==> src/rtl/data_block_scheduler.sv <==
// Stage/completion scheduler between the input block FIFO and the AES round unit.
// Returning blocks win the stage over fresh FIFO blocks; finished blocks drain through a handshaked register.
module data_block_scheduler #(
  parameter int BLOCK_W      = 128,
  parameter int STATE_W      = 5,
  parameter int FINAL_STATE  = 10,
  parameter int MAX_INFLIGHT = 4,
  localparam int CNT_W       = $clog2(MAX_INFLIGHT + 1)
) (
  input  logic               i_clk,
  input  logic               i_rst,
  input  logic               i_fifo_empty,
  input  logic [BLOCK_W-1:0] i_fifo_in,
  output logic               o_read_fifo,
  input  logic               i_round_valid,
  input  logic [BLOCK_W-1:0] i_round_block,
  input  logic [STATE_W-1:0] i_round_state,
  output logic               o_round_ready,
  output logic               o_valid,
  output logic [BLOCK_W-1:0] o_block_out,
  output logic [STATE_W-1:0] o_state_out,
  input  logic               i_stage_ready,
  output logic               o_done_valid,
  output logic [BLOCK_W-1:0] o_done_block,
  input  logic               i_done_ready,
  output logic [CNT_W-1:0]   o_inflight
);

  localparam logic [STATE_W-1:0] FINAL_ST = STATE_W'(FINAL_STATE);
  localparam logic [CNT_W-1:0]   MAX_CNT  = CNT_W'(MAX_INFLIGHT);

  logic             s_can_load;
  logic             d_can_load;
  logic             fin;
  logic             fb_take;
  logic             done_take;
  logic [CNT_W-1:0] inflight_nxt;

  assign s_can_load = !o_valid || i_stage_ready;
  assign d_can_load = !o_done_valid || i_done_ready;

  // States beyond FINAL_STATE are illegal; treating them as final keeps them from circulating forever.
  assign fin = (i_round_state >= FINAL_ST);

  assign fb_take   = i_round_valid && !fin && s_can_load;
  assign done_take = i_round_valid && fin && d_can_load;

  // Handshake outputs are forced low during reset so nothing is popped or accepted.
  assign o_round_ready = !i_rst && (fin ? d_can_load : s_can_load);
  assign o_read_fifo   = !i_rst && !i_fifo_empty && s_can_load &&
                         !(i_round_valid && !fin) && (o_inflight < MAX_CNT);

  // NOTE: every combinational output gets a default before any branch, so no latch is inferred.
  always_comb begin
    inflight_nxt = o_inflight;
    if (o_read_fifo && !done_take) begin
      inflight_nxt = o_inflight + CNT_W'(1);
    end else if (!o_read_fifo && done_take && (o_inflight != '0)) begin
      inflight_nxt = o_inflight - CNT_W'(1);
    end
  end

  // NOTE: data registers are reset too, so every output reads zero while reset is asserted.
  always_ff @(posedge i_clk or posedge i_rst) begin
    if (i_rst) begin
      o_inflight <= '0;
    end else begin
      // NOTE: sequential state uses non-blocking assignments so all registers sample the same pre-edge values.
      o_inflight <= inflight_nxt;
    end
  end

  // Stage register: feedback first, then injection; data is held when valid drops.
  always_ff @(posedge i_clk or posedge i_rst) begin
    if (i_rst) begin
      o_valid     <= 1'b0;
      o_block_out <= '0;
      o_state_out <= '0;
    end else if (fb_take) begin
      o_valid     <= 1'b1;
      o_block_out <= i_round_block;
      o_state_out <= i_round_state;
    end else if (o_read_fifo) begin
      o_valid     <= 1'b1;
      o_block_out <= i_fifo_in;
      o_state_out <= '0;
    end else if (i_stage_ready) begin
      o_valid     <= 1'b0;
    end
  end

  always_ff @(posedge i_clk or posedge i_rst) begin
    if (i_rst) begin
      o_done_valid <= 1'b0;
      o_done_block <= '0;
    end else if (done_take) begin
      o_done_valid <= 1'b1;
      o_done_block <= i_round_block;
    end else if (i_done_ready) begin
      o_done_valid <= 1'b0;
    end
  end

endmodule

==> config.mk <==
export PLATFORM = asap7
export DESIGN_NAME = data_block_scheduler
export DESIGN_NICKNAME = d
export VERILOG_FILES = /design/src/rtl/data_block_scheduler.sv
export SDC_FILE = /design/constraint.sdc
export NUM_CORES = 1
export LEC_CHECK = 0
export BUFFER_PORTS_ARGS = -buffer_cell BUFx2_ASAP7_75t_R
export CAP_MARGIN = 20
export CORE_MARGIN = 1
export CORE_UTILIZATION = 25
export CORNER = WC
export DETAILED_ROUTE_END_ITERATION = 10
export PLACE_DENSITY = 0.44
export SLEW_MARGIN = 20
export SYNTH_ARGS = -nofsm -noshare
export SYNTH_HDL_FRONTEND = slang
export SYNTH_SLANG_ARGS = --single-unit
==> constraint.sdc <==
# times in ps, capacitances in fF
create_clock -name i_clk -period 3090 [get_ports i_clk]
set_input_delay 154.5 -clock i_clk [delete_from_list [all_inputs] [get_ports i_clk]]
set_output_delay 154.5 -clock i_clk [all_outputs]
set_load 1 [all_outputs]
Yosys cells after proc, flatten, opt, wreduce, memory -nomap -nowiden
Index checks and enable logic that the tools add are counted.
{ "totals": {"ff_bits": 266, "in_bits": 267, "output_inout_bits": 268, "word_cells": 49} }
{ "classes": {"addsub": 2, "magnitude_cmp": 2, "mux": 12, "reduce_logical": 27} }
{ "op_table": {"columns": ["operator", "count"], "rows": [
  ["$mux W128", 2],
  ["$logic_and A1 B1 Y1", 12],
  ["$mux W5", 2],
  ["$logic_not A1 Y1", 8],
  ["$mux W1", 6],
  ["$mux W3", 2],
  ["$reduce_bool A2 Y1", 3],
  ["$reduce_bool A3 Y1", 2],
  ["$ge A5 B4 Y1 const B", 1],
  ["$add A3 B1 Y3 const B", 1],
  ["$lt A3 B3 Y1 const B", 1],
  ["$sub A3 B1 Y3 const B", 1],
  ["$logic_or A1 B1 Y1", 2]
]} }

Longest topological paths before layout
Gate-level depths: netlist of run 1.
{ "logic_depth": {"ltp_word": 11, "ltp_mapped": 8, "ltp_nobuf": 7} }

Worst setup path before layout of run 1
Ideal clock, no wire load.
{ "synth_timing": {"kind": "input to output", "startpoint": "input i_rst", "endpoint": "output o_read_fifo", "t_arrival_ps": 1851.4, "required_ps": 2935.5, "slack_ps": 1084.0, "stages": 4, "path_cell_list": "INVx1 -> AND4x1 -> BUFx2 -> OA21x2"} }
{ "synth_between": {"elab_chain_len": 5} }
{ "synth_rtl": {"columns": ["element", "line_no", "source"], "rows": [
  ["start, declared", "11", "input logic i_rst,"],
  ["$logic_not A1 Y1 (no source line)", null, null],
  ["$logic_and A1 B1 Y1 (3 in series)", "50", "assign o_read_fifo = !i_rst && !i_fifo_empty && s_can_load &&"],
  ["$logic_and A1 B1 Y1", "51", "!(i_round_valid && !fin) && (o_inflight < MAX_CNT);"],
  ["end, declared", "14", "output logic o_read_fifo,"]
]} }
No other way between the ends.

Final worst setup path of run 1
Same ends and word-level chain as after synthesis.

==> impl_results.md, run 1 <==
* Worst Clk Skew at approximately 11 ps
* HPWL Detailed at between 4000 and 5000 um
* I/O Pins at 535
* Final Instance Area at approximately 260 um^2
* Core Region at between 700 and 800 um^2
* Seq cells post-synth at approximately 270
* CP peak stage delay at roughly 150 ps
* Setup tns final at 0 ps
* CTS resizes at 0
* CP Capture Type: output port
* Worst slew margin relative to its limit at 0.2324
* Die height at slightly above 30 um
* Clk sink count at 265
* DRC viols at 0
* Sequential area share after synthesis at 0.5016
* Fillers at 3977
* Congestion Overflow GR at 0
* Number of antenna diodes at 0
* CP top delay family: simple AND/OR/NAND/NOR gates
* Overall Global Routing Usage at 0.07662
* Max-Cap Viols at 0
* DP Area at between 200 and 300 um^2
* Busiest grt layer: M2
* Tmin final at ~640 ps
* RSZ-0062 raised after global routing: no
* Fmax at 1551 MHz
* Pleak at ~2600 nW
* DR vias at between 15000 and 20000
* Fin crit share at 0.2086
* Worst-path maximum fanout at between 40 and 50
* Detail Route Antenna Nets at 0
* Routed WL per cell at ~2.5 um
* Hold Startpoint: i_round_block[88]
* Post-synthesis cell count at roughly 1400
* Max Slew Vio Count at 0
* R2R setup slack at 2467 ps
* First-pass GRT wire length at approximately 8800 um
* Total power at ~0.00035 W
* GRT M4 Usage at 0.04077
* Mapped Area at 200.3 um^2
* Worst path bufs/invs at 3
* Crit path DAT at ~490 ps
* Critical Path Start: i_rst
* GR Util M2 at 0.1694
* Yosys Warn Count at 1
* Area of the multi-input gates at roughly 79 um^2
* Maximum vdd drop at about 0.42 mV
* Final GP Congestion at 0.5528
* HP Class: input port to flip-flop
* Cts bufs inserted at 18
* CTS tree: done
* CP Data Required Time at ~2900 ps
* Most used cell, CP: BUFx2
* Via-per-instance ratio at around 6.2
* Max clock buf depth at 3
* Startpoint types: input port
* Row count at 104
* Setup Buffers After CTS at 0
* Die span in x at ~30 um
* Root Driver: BUFx8
* Routed WL at around 6100 um
* Cts hold-fix bufs at 0
* Worst hold margin at roughly 62 ps
* Worst R2R Start: o_done_valid
* Mean area per synthesized cell at 0.1401 um^2
* Crit path kind: input port to output port
* Crit-path slowest cell: AND4x1
* Die ar. at about 920 um^2
* Synth-to-layout area growth at 30.11%
* M3 Use GR at 0.1401
* CP cell instances: BUFx2 > INVx4 > AND4x1 > OA21x2 > BUFx2
* I/O Buffers at 533
* DR iter-0 viols at roughly 200
* Sequential Area at between 100 and 150 um^2
* Drt first pass iters at 4
* Pwr Density at 1353 nW/um^2
* Worst-Skew Late Latency at 127 ps
* Number of hold violations in the final report at 0
* Share of cells above drive strength 1 at 0.5089
* Vias in the first global route at approximately 14000
* Setup-failing EPs final at 0
* Status: finished, final reports clean
* CTS clk-pin slew, worst paths at 24 ps
* Pre-CTS WS at approximately 2400 ps
* Starting Density at 0.2526
* Worst-margin pin slew at between 200 and 250 ps
* Final Worst Setup Slack at roughly 2400 ps
* Largest net degree at the start of global routing at 82
* Synth unique cells at 26
* Final-stage net count at ~2400
* H-tree levels at 1
==> sequential cells by signal (all words and copies together) (netlist names) <==
| signal | count |
|---|---|
| o_block_out | 128 |
| o_done_block | 128 |
| o_done_valid | 1 |
| o_inflight | 3 |
| o_state_out | 4 |
| o_valid | 1 |
==> cell usage after synthesis <==
cell	n	share of area
XNOR2x1	1	0.00087
BUFx12f	9	0.012
OR4x2	1	0.00058
NOR2x1	3	0.0013
AND2x4	80	0.058
DFFASRHQNx1	265	0.50
OR2x2	4	0.0017
OA21x2	262	0.13
OR3x1	130	0.057
OA211x2	1	0.00058
TIEHIx1	1	0.00022
INVx2	1	0.00029
AND2x2	176	0.077
NAND2x1	130	0.057
XNOR2x2	1	0.00080
BUFx2	50	0.018
TIELOx1	1	0.00022
AOI21x1	1	0.00058
OAI21x1	1	0.00058
AND4x1	1	0.00051
INVx1	268	0.059
AND3x1	3	0.0013
AO21x1	7	0.0031
FAx1	1	0.0010
BUFx3	31	0.014
OR4x1	1	0.00051
==> routing by layer <==
layer | part of all wire | wire, um
M6 | 0 | 0
M5 | 0.063 | 380
M2 | 0.38 | 2333
M4 | 0.12 | 744
M3 | 0.43 | 2604
M7 | 0 | 0
==> stage by stage <==
step	cells	util
2_1_floorplan	1694	-
3_3_place_gp	2418	0.3173
3_5_place_dp	2418	0.3173
4_1_cts	2450	0.3270
5_1_grt	2454	0.3286
6_report	2454	0.3286
==> path summary, 6_finish.rpt <==
check,cells past startpoint,end
max,5,o_read_fifo
min,2,o_block_out[88]
max reg2reg,9,o_done_block[3]
min reg2reg,2,o_done_block[90]
max in group asynchronous,5,o_block_out[64]
min in group asynchronous,2,o_block_out[99]
==> worst register-to-register path, stage delays in order, from the launching register on <==
cell and delay, ps:
DFFASRHQNx1 95, NOR2x1 38, OR2x2 45, OR2x2 61, BUFx5 89, BUFx6f 57, BUFx16f 36, BUFx24 81
NAND2x1 49, OA21x2 35
==> cells by family (layout without fill, tap and decap cells) <==
logic type,Yosys count,in the layout,synth area share
other,2,266,0.0004368
buffers and inverters,359,858,0.1024
AND/OR/NAND/NOR,529,529,0.2546
AO/OA/AOI/OAI,272,272,0.1383
XOR/XNOR,2,2,0.001674
flip-flops,265,265,0.5016
adder cells (fa/ha/maj),1,1,0.001019
==> cells in the final DEF, fill, tap and decap left out, types with 3 or more instances in the layout <==
| cell | Yosys | final |
|---|---|---|
| BUFx2 | 50 | 541 |
| INVx1 | 268 | 267 |
| DFFASRHQNx1 | 265 | 265 |
| TIEHIx1 | 1 | 265 |
| OA21x2 | 262 | 262 |
| AND2x2 | 176 | 176 |
| NAND2x1 | 130 | 130 |
| OR3x1 | 130 | 130 |
| AND2x4 | 80 | 80 |
| BUFx16f | 0 | 17 |
| AO21x1 | 7 | 7 |
| BUFx5 | 0 | 7 |
| BUFx8 | 0 | 6 |
| OR2x2 | 4 | 4 |
| BUFx3 | 31 | 4 |
| NOR2x1 | 3 | 3 |
| AND3x1 | 3 | 3 |
| BUFx10 | 0 | 3 |
| BUFx6f | 0 | 3 |
==> report_power, final <==
group          total (W)  internal (W)  switching, W
Combinational   0.000160     0.0000957     0.0000625
Sequential      0.000125      0.000113     0.0000106
Clock          0.0000679     0.0000374     0.0000304
Total           0.000352      0.000246      0.000103
==> final cells by class <==
cell class,instances,area share
multi-input combinational,804,0.3041
tap,261,0.02921
sequential,265,0.3855
clock inverter,5,0.002686
clock buffer,27,0.02663
timing repair buffer,557,0.1619
inverter,269,0.04538
tie,266,0.04465
(Power assumes the default switching activity.)
==> run 2: changes to the inputs <==
- PLACE_DENSITY: 0.44 -> 0.45
- clock period: 3090 -> 586 ps (I/O delays scaled with it)
==> impl_results.md, run 2 (same netlist as run 1, synthesis figures left out) <==
* Routed WL at 6464 um
* RSZ-0062 raised after global routing: no
* Fin crit share at 0.8815
* Drt first pass iters at 4
* Cts bufs inserted at 18
* Worst-Skew Late Latency at around 120 ps
* Overall Global Routing Usage at 0.08214
* Starting Density at 0.2526
* Worst-path maximum fanout at 61
* HP Class: input port to flip-flop
* CP Capture Type: output port
* Setup tns final at 0 ps
* Setup-failing EPs final at 0
* Max Slew Vio Count at 0
* Most frequent cells in the layout: BUFx2, INVx1, DFFASRHQNx1, TIEHIx1, OA21x2
* H-tree levels at 1
* Startpoint types: flip-flop
* Core Region at a little under 800 um^2
* Setup Buffers After CTS at 0
* Via-per-instance ratio at a little under 6
* Die ar. at 918.3 um^2
* Largest registers: o_block_out (128), o_done_block (128), o_state_out (4)
* Synth-to-layout area growth at 50.90%
* Worst-margin pin slew at 215.5 ps
* DRC viols at 0
* Cts hold-fix bufs at just under 500
* Share of cells above drive strength 1 at 0.6116
* Maximum vdd drop at ~2 mV
* CP Data Required Time at roughly 560 ps
* Final GP Congestion at 0.5565
* Die span in x at 30.30 um
* CTS tree: done
* Hold depth at 4
* Placed Cells at 2427
* HPWL Detailed at 4519 um
* Detail Route Antenna Nets at 0
* Status: finished, final reports clean
* Congestion Overflow GR at 0
* R2R depth at 7
* Final-stage net count at approximately 3000
* Max-Cap Viols at 0
* Tmin final at just over 500 ps
* First-pass GRT wire length at about 9700 um
* DR iter-0 viols at around 240
* CTS clk-pin slew, worst paths at ~22 ps
* Vias in the first global route at 17200
* Commonest non-fill, non-tap cell in the layout: BUFx2
* Root Driver: BUFx8
* Number of hold violations in the final report at 0
* I/O Pins at between 500 and 600
* I/O Buffers at between 500 and 600
* Crit path kind: flip-flop to output port
* Final std cells w/o fill at a little over 3000
* Largest net degree at the start of global routing at 75
* Number of antenna diodes at 0
* Die height at about 30 um
* Fillers at around 4100
* Fmax at approximately 1900 MHz
* Worst Clk Skew at a little over 10 ps
* Max clock buf depth at 3
* Pleak at just over 3000 nW
* Row count at between 100 and 150
* DR vias at around 18000
* Clk sink count at approximately 270
* Routed WL per cell at ~2.1 um
* Crit path DAT at 487 ps
* Pwr Density at ~6500 nW/um^2
* Worst slew margin relative to its limit at 0.3264
run 2: cell count changes in the layout (fill, tap and decap cells not counted):
cell and delta:
BUFx10 -3, BUFx12f -2, BUFx16f +1, BUFx2 +577
BUFx24 -1, BUFx3 +2, BUFx5 -2, BUFx6f +7
CKINVDCx10 -1, INVx11 +1, INVx3 +2, INVx6 -1
run 2: layer usage:
metal	vias up	routed length (um)	share of wire	global-route usage
M5	2	323	0.050	0.02526
M4	298	701	0.11	0.03257
M6	0	0	0	0
M2	9859	2548	0.39	0.1898
M3	1121	2891	0.45	0.1565
M7	-	0	0	0
M1	6743	-	-	-
run 2: worst paths after layout:
check	from	to	slack, ps
setup / recovery	o_valid	o_read_fifo	69
hold / removal	i_round_state[4]	o_done_valid	12
setup reg to reg	o_valid	o_block_out[46]	96
hold reg to reg	o_done_block[5]	o_done_block[5]	103
max in group asynchronous	i_rst	o_done_block[72]	329
min in group asynchronous	i_rst	o_block_out[18]	22
run 2: worst max-delay path, stage by stage (launching register included):
cell and delay (ps):
DFFASRHQNx1 98, OR2x2 45, AND4x1 60, BUFx6f 71
OA21x2 54, BUFx2 31
run 2: power breakdown:
part	internal (W)	total (W)	switching [W]
clock	0.000179	0.000335	0.000156
combinational	0.000614	0.000984	0.000368
sequential	0.000598	0.000655	0.0000561
total	0.00139	0.00197	0.000581
run 2: final cells by class:
cell class	count	area [um^2]	area share
Multi-Input combinational cell	804	79.24	0.2622
Clock inverter	6	0.4666	0.001544
Timing Repair Buffer	1137	84.52	0.2797
Tap cell	261	7.611	0.02518
Inverter	269	11.93	0.03946
Tie cell	266	11.63	0.03850
Clock buffer	26	6.371	0.02108
Sequential cell	265	100.5	0.3324
run 2: metrics by stage:
step	total power (W)	setup WS (ps)	utilization	hold slack (ps)	instance area (um^2)
2_1_floorplan	0.001264	21.66	-	39.90	211.9
3_3_place_gp	0.001502	138.8	0.3189	70.29	252.9
3_5_place_dp	0.001503	130.6	0.3189	70.29	252.9
4_1_cts	0.001969	54.21	0.3729	-65.29	295.8
5_1_grt	0.002055	41.10	0.3811	2.681	302.2
6_report	0.001974	69.46	0.3811	11.80	302.2
==> run 3: changes to the inputs <==
- clock period: 586 -> 440 ps (I/O delays scaled with it)
==> impl_results.md, run 3 (same netlist as run 1, synthesis figures left out) <==
* Status: complete, but fails checks
* Violated checks: negative setup slack
* Fin crit share at 1.026
* Pre-CTS WS at -6.461 ps
* DR vias at approximately 18000
* Commonest non-fill, non-tap cell in the layout: BUFx2
* Wire length on M3 at a little over 3000 um
* Congestion Overflow GR at 0
* I/O Buffers at 533
* DR iter-0 viols at 253
* Sequential Area at 100.5 um^2
* Largest net degree at the start of global routing at 71
* RSZ-0062 raised after global routing: yes
* CP Data Required Time at roughly 550 ps
* First-pass GRT wire length at approximately 10000 um
* Startpoint types: flip-flop
* Number of hold violations in the final report at 0
* Synth-to-layout area growth at 54.87%
* Number of antenna diodes at 0
* Maximum vdd drop at between 2 and 2.5 mV
* Die ar. at around 920 um^2
* Worst-Skew Late Latency at roughly 130 ps
* Pleak at around 3300 nW
* Max-Cap Viols at 0
* Area of the multi-input gates at between 70 and 80 um^2
* HPWL Detailed at approximately 4800 um
* CP top delay family: simple AND/OR/NAND/NOR gates
* CP cell instances: BUFx3 > NOR2x1 > OR4x2 > BUFx6f > BUFx12f > AND2x4 > OR3x1 > OA21x2
* DRC viols at 0
* Setup-failing EPs final at 56
* Drt first pass iters at 3
* Max Slew Vio Count at 0
* Overall Global Routing Usage at 0.08484
* Clk sink count at between 200 and 300
* Crit path DAT at ~560 ps
* Root Driver: BUFx8
* Tmin final at between 400 and 500 ps
* Share of cells above drive strength 1 at 0.6199
* Vias in the first global route at around 17000
* Die height at just over 30 um
* Fmax at between 2000 and 2500 MHz
* Row count at 104
* CTS tree: done
* Final Worst Setup Slack at -11.25 ps
* Via-per-instance ratio at between 5 and 6
* Core Region at slightly below 800 um^2
* Pwr Density at 8319 nW/um^2
* Routed WL at 6710 um
* Most frequent cells in the layout: BUFx2, INVx1, DFFASRHQNx1, TIEHIx1, OA21x2
* CP Capture Type: flip-flop
* Worst hold margin at around 8 ps
* Crit-path slowest cell: DFFASRHQNx1
* Largest registers: o_block_out (128), o_done_block (128), o_state_out (4)
* Die span in x at 30.30 um
* Worst path bufs/invs at 3
* H-tree levels at 1
* Wl on M2 at about 2700 um
* CP peak stage delay at roughly 94 ps
* Final GP Congestion at around 0.56
* CTS clk-pin slew, worst paths at 22 ps
* HP Class: input port to flip-flop
* Cts bufs inserted at 18
* Worst-path maximum fanout at 13
* Starting Density at 0.2526
* Worst Clk Skew at roughly 12 ps
* Detail Route Antenna Nets at 0
* Setup tns final at -178.7 ps
* Final-stage net count at just over 3000
* I/O Pins at about 540
* Worst slew margin relative to its limit at 0.3225
* Fillers at approximately 4000
* Worst-margin pin slew at about 220 ps
* Max clock buf depth at 3
* Routed WL per cell at between 2 and 2.5 um
* Crit path kind: flip-flop to flip-flop
* DR WL M4 at 660 um
==> run 3: cell types whose count changed in the layout (fill, tap and decap cells not counted), sizes merged <==
cell,change
INV,-4
BUF,+61
CKINVDC,+1
==> run 3: routing by layer <==
| layer | vias to the layer above | global-route usage | share of wire |
|---|---|---|---|
| M2 | 9961 | 0.1974 | 0.40 |
| M5 | 2 | 0.02648 | 0.050 |
| M1 | 6861 | - | - |
| M3 | 1102 | 0.1620 | 0.45 |
| M6 | 0 | 0 | 0 |
| M4 | 308 | 0.03137 | 0.098 |
| M7 | - | 0 | 0 |
==> run 3: worst register-to-register path, stage by stage, from the launching register on <==
cell and delay [ps]:
DFFASRHQNx1 94, BUFx3 35, NOR2x1 17, OR4x2 91
BUFx6f 48, BUFx12f 44, AND2x4 40, OR3x1 43
OA21x2 27
==> run 3: final cells by class <==
cell class | count | share of cell area
Sequential cell | 265 | 0.3239
Timing Repair Buffer | 1196 | 0.2942
Multi-Input combinational cell | 804 | 0.2566
Inverter | 269 | 0.03906
Tie cell | 266 | 0.03751
Tap cell | 261 | 0.02454
Clock buffer | 28 | 0.02345
Clock inverter | 3 | 0.0007521
==> run 3: where the power goes <==
group          switching [W]  internal, W  leakage [nW]
Combinational       0.000474     0.000754          2460
Clock               0.000207     0.000272           159
Sequential         0.0000739     0.000796           696
Total               0.000755      0.00182          3320
==> run 3: repair_timing <==
item                                    in CTS  in global routing
pin swaps                                    3                  4
resized for setup                           25                 15
cloned                                       1                  1
hold buffers                               501                 87
endpoints found under the setup margin      43                149
setup buffers                                9                  3
endpoints found under the hold margin      343                 87
==> run 3: final timing paths <==
check,startpoint,end,slack [ps],cells after the start
worst max-delay path,o_valid,o_block_out[43],-11,8
worst min-delay path,i_stage_ready,o_valid,8,5
worst max register to register,o_valid,o_block_out[43],-11,8
worst min register to register,o_done_block[73],o_done_block[73],102,2
max in group asynchronous,i_rst,o_done_block[89],180,6
min in group asynchronous,i_rst,o_done_block[11],15,5
==> run 3: through the flow <==
step,area [um^2],std cells,power [W],utilization
floorplan,212.2,1694,0.001683,-
global placement,256.8,2458,0.002012,0.3238
detailed placement,256.8,2458,0.002015,0.3238
CTS,302.6,3000,0.002581,0.3815
finish,310.2,3092,0.002580,0.3911
global route,310.2,3092,0.002680,0.3911
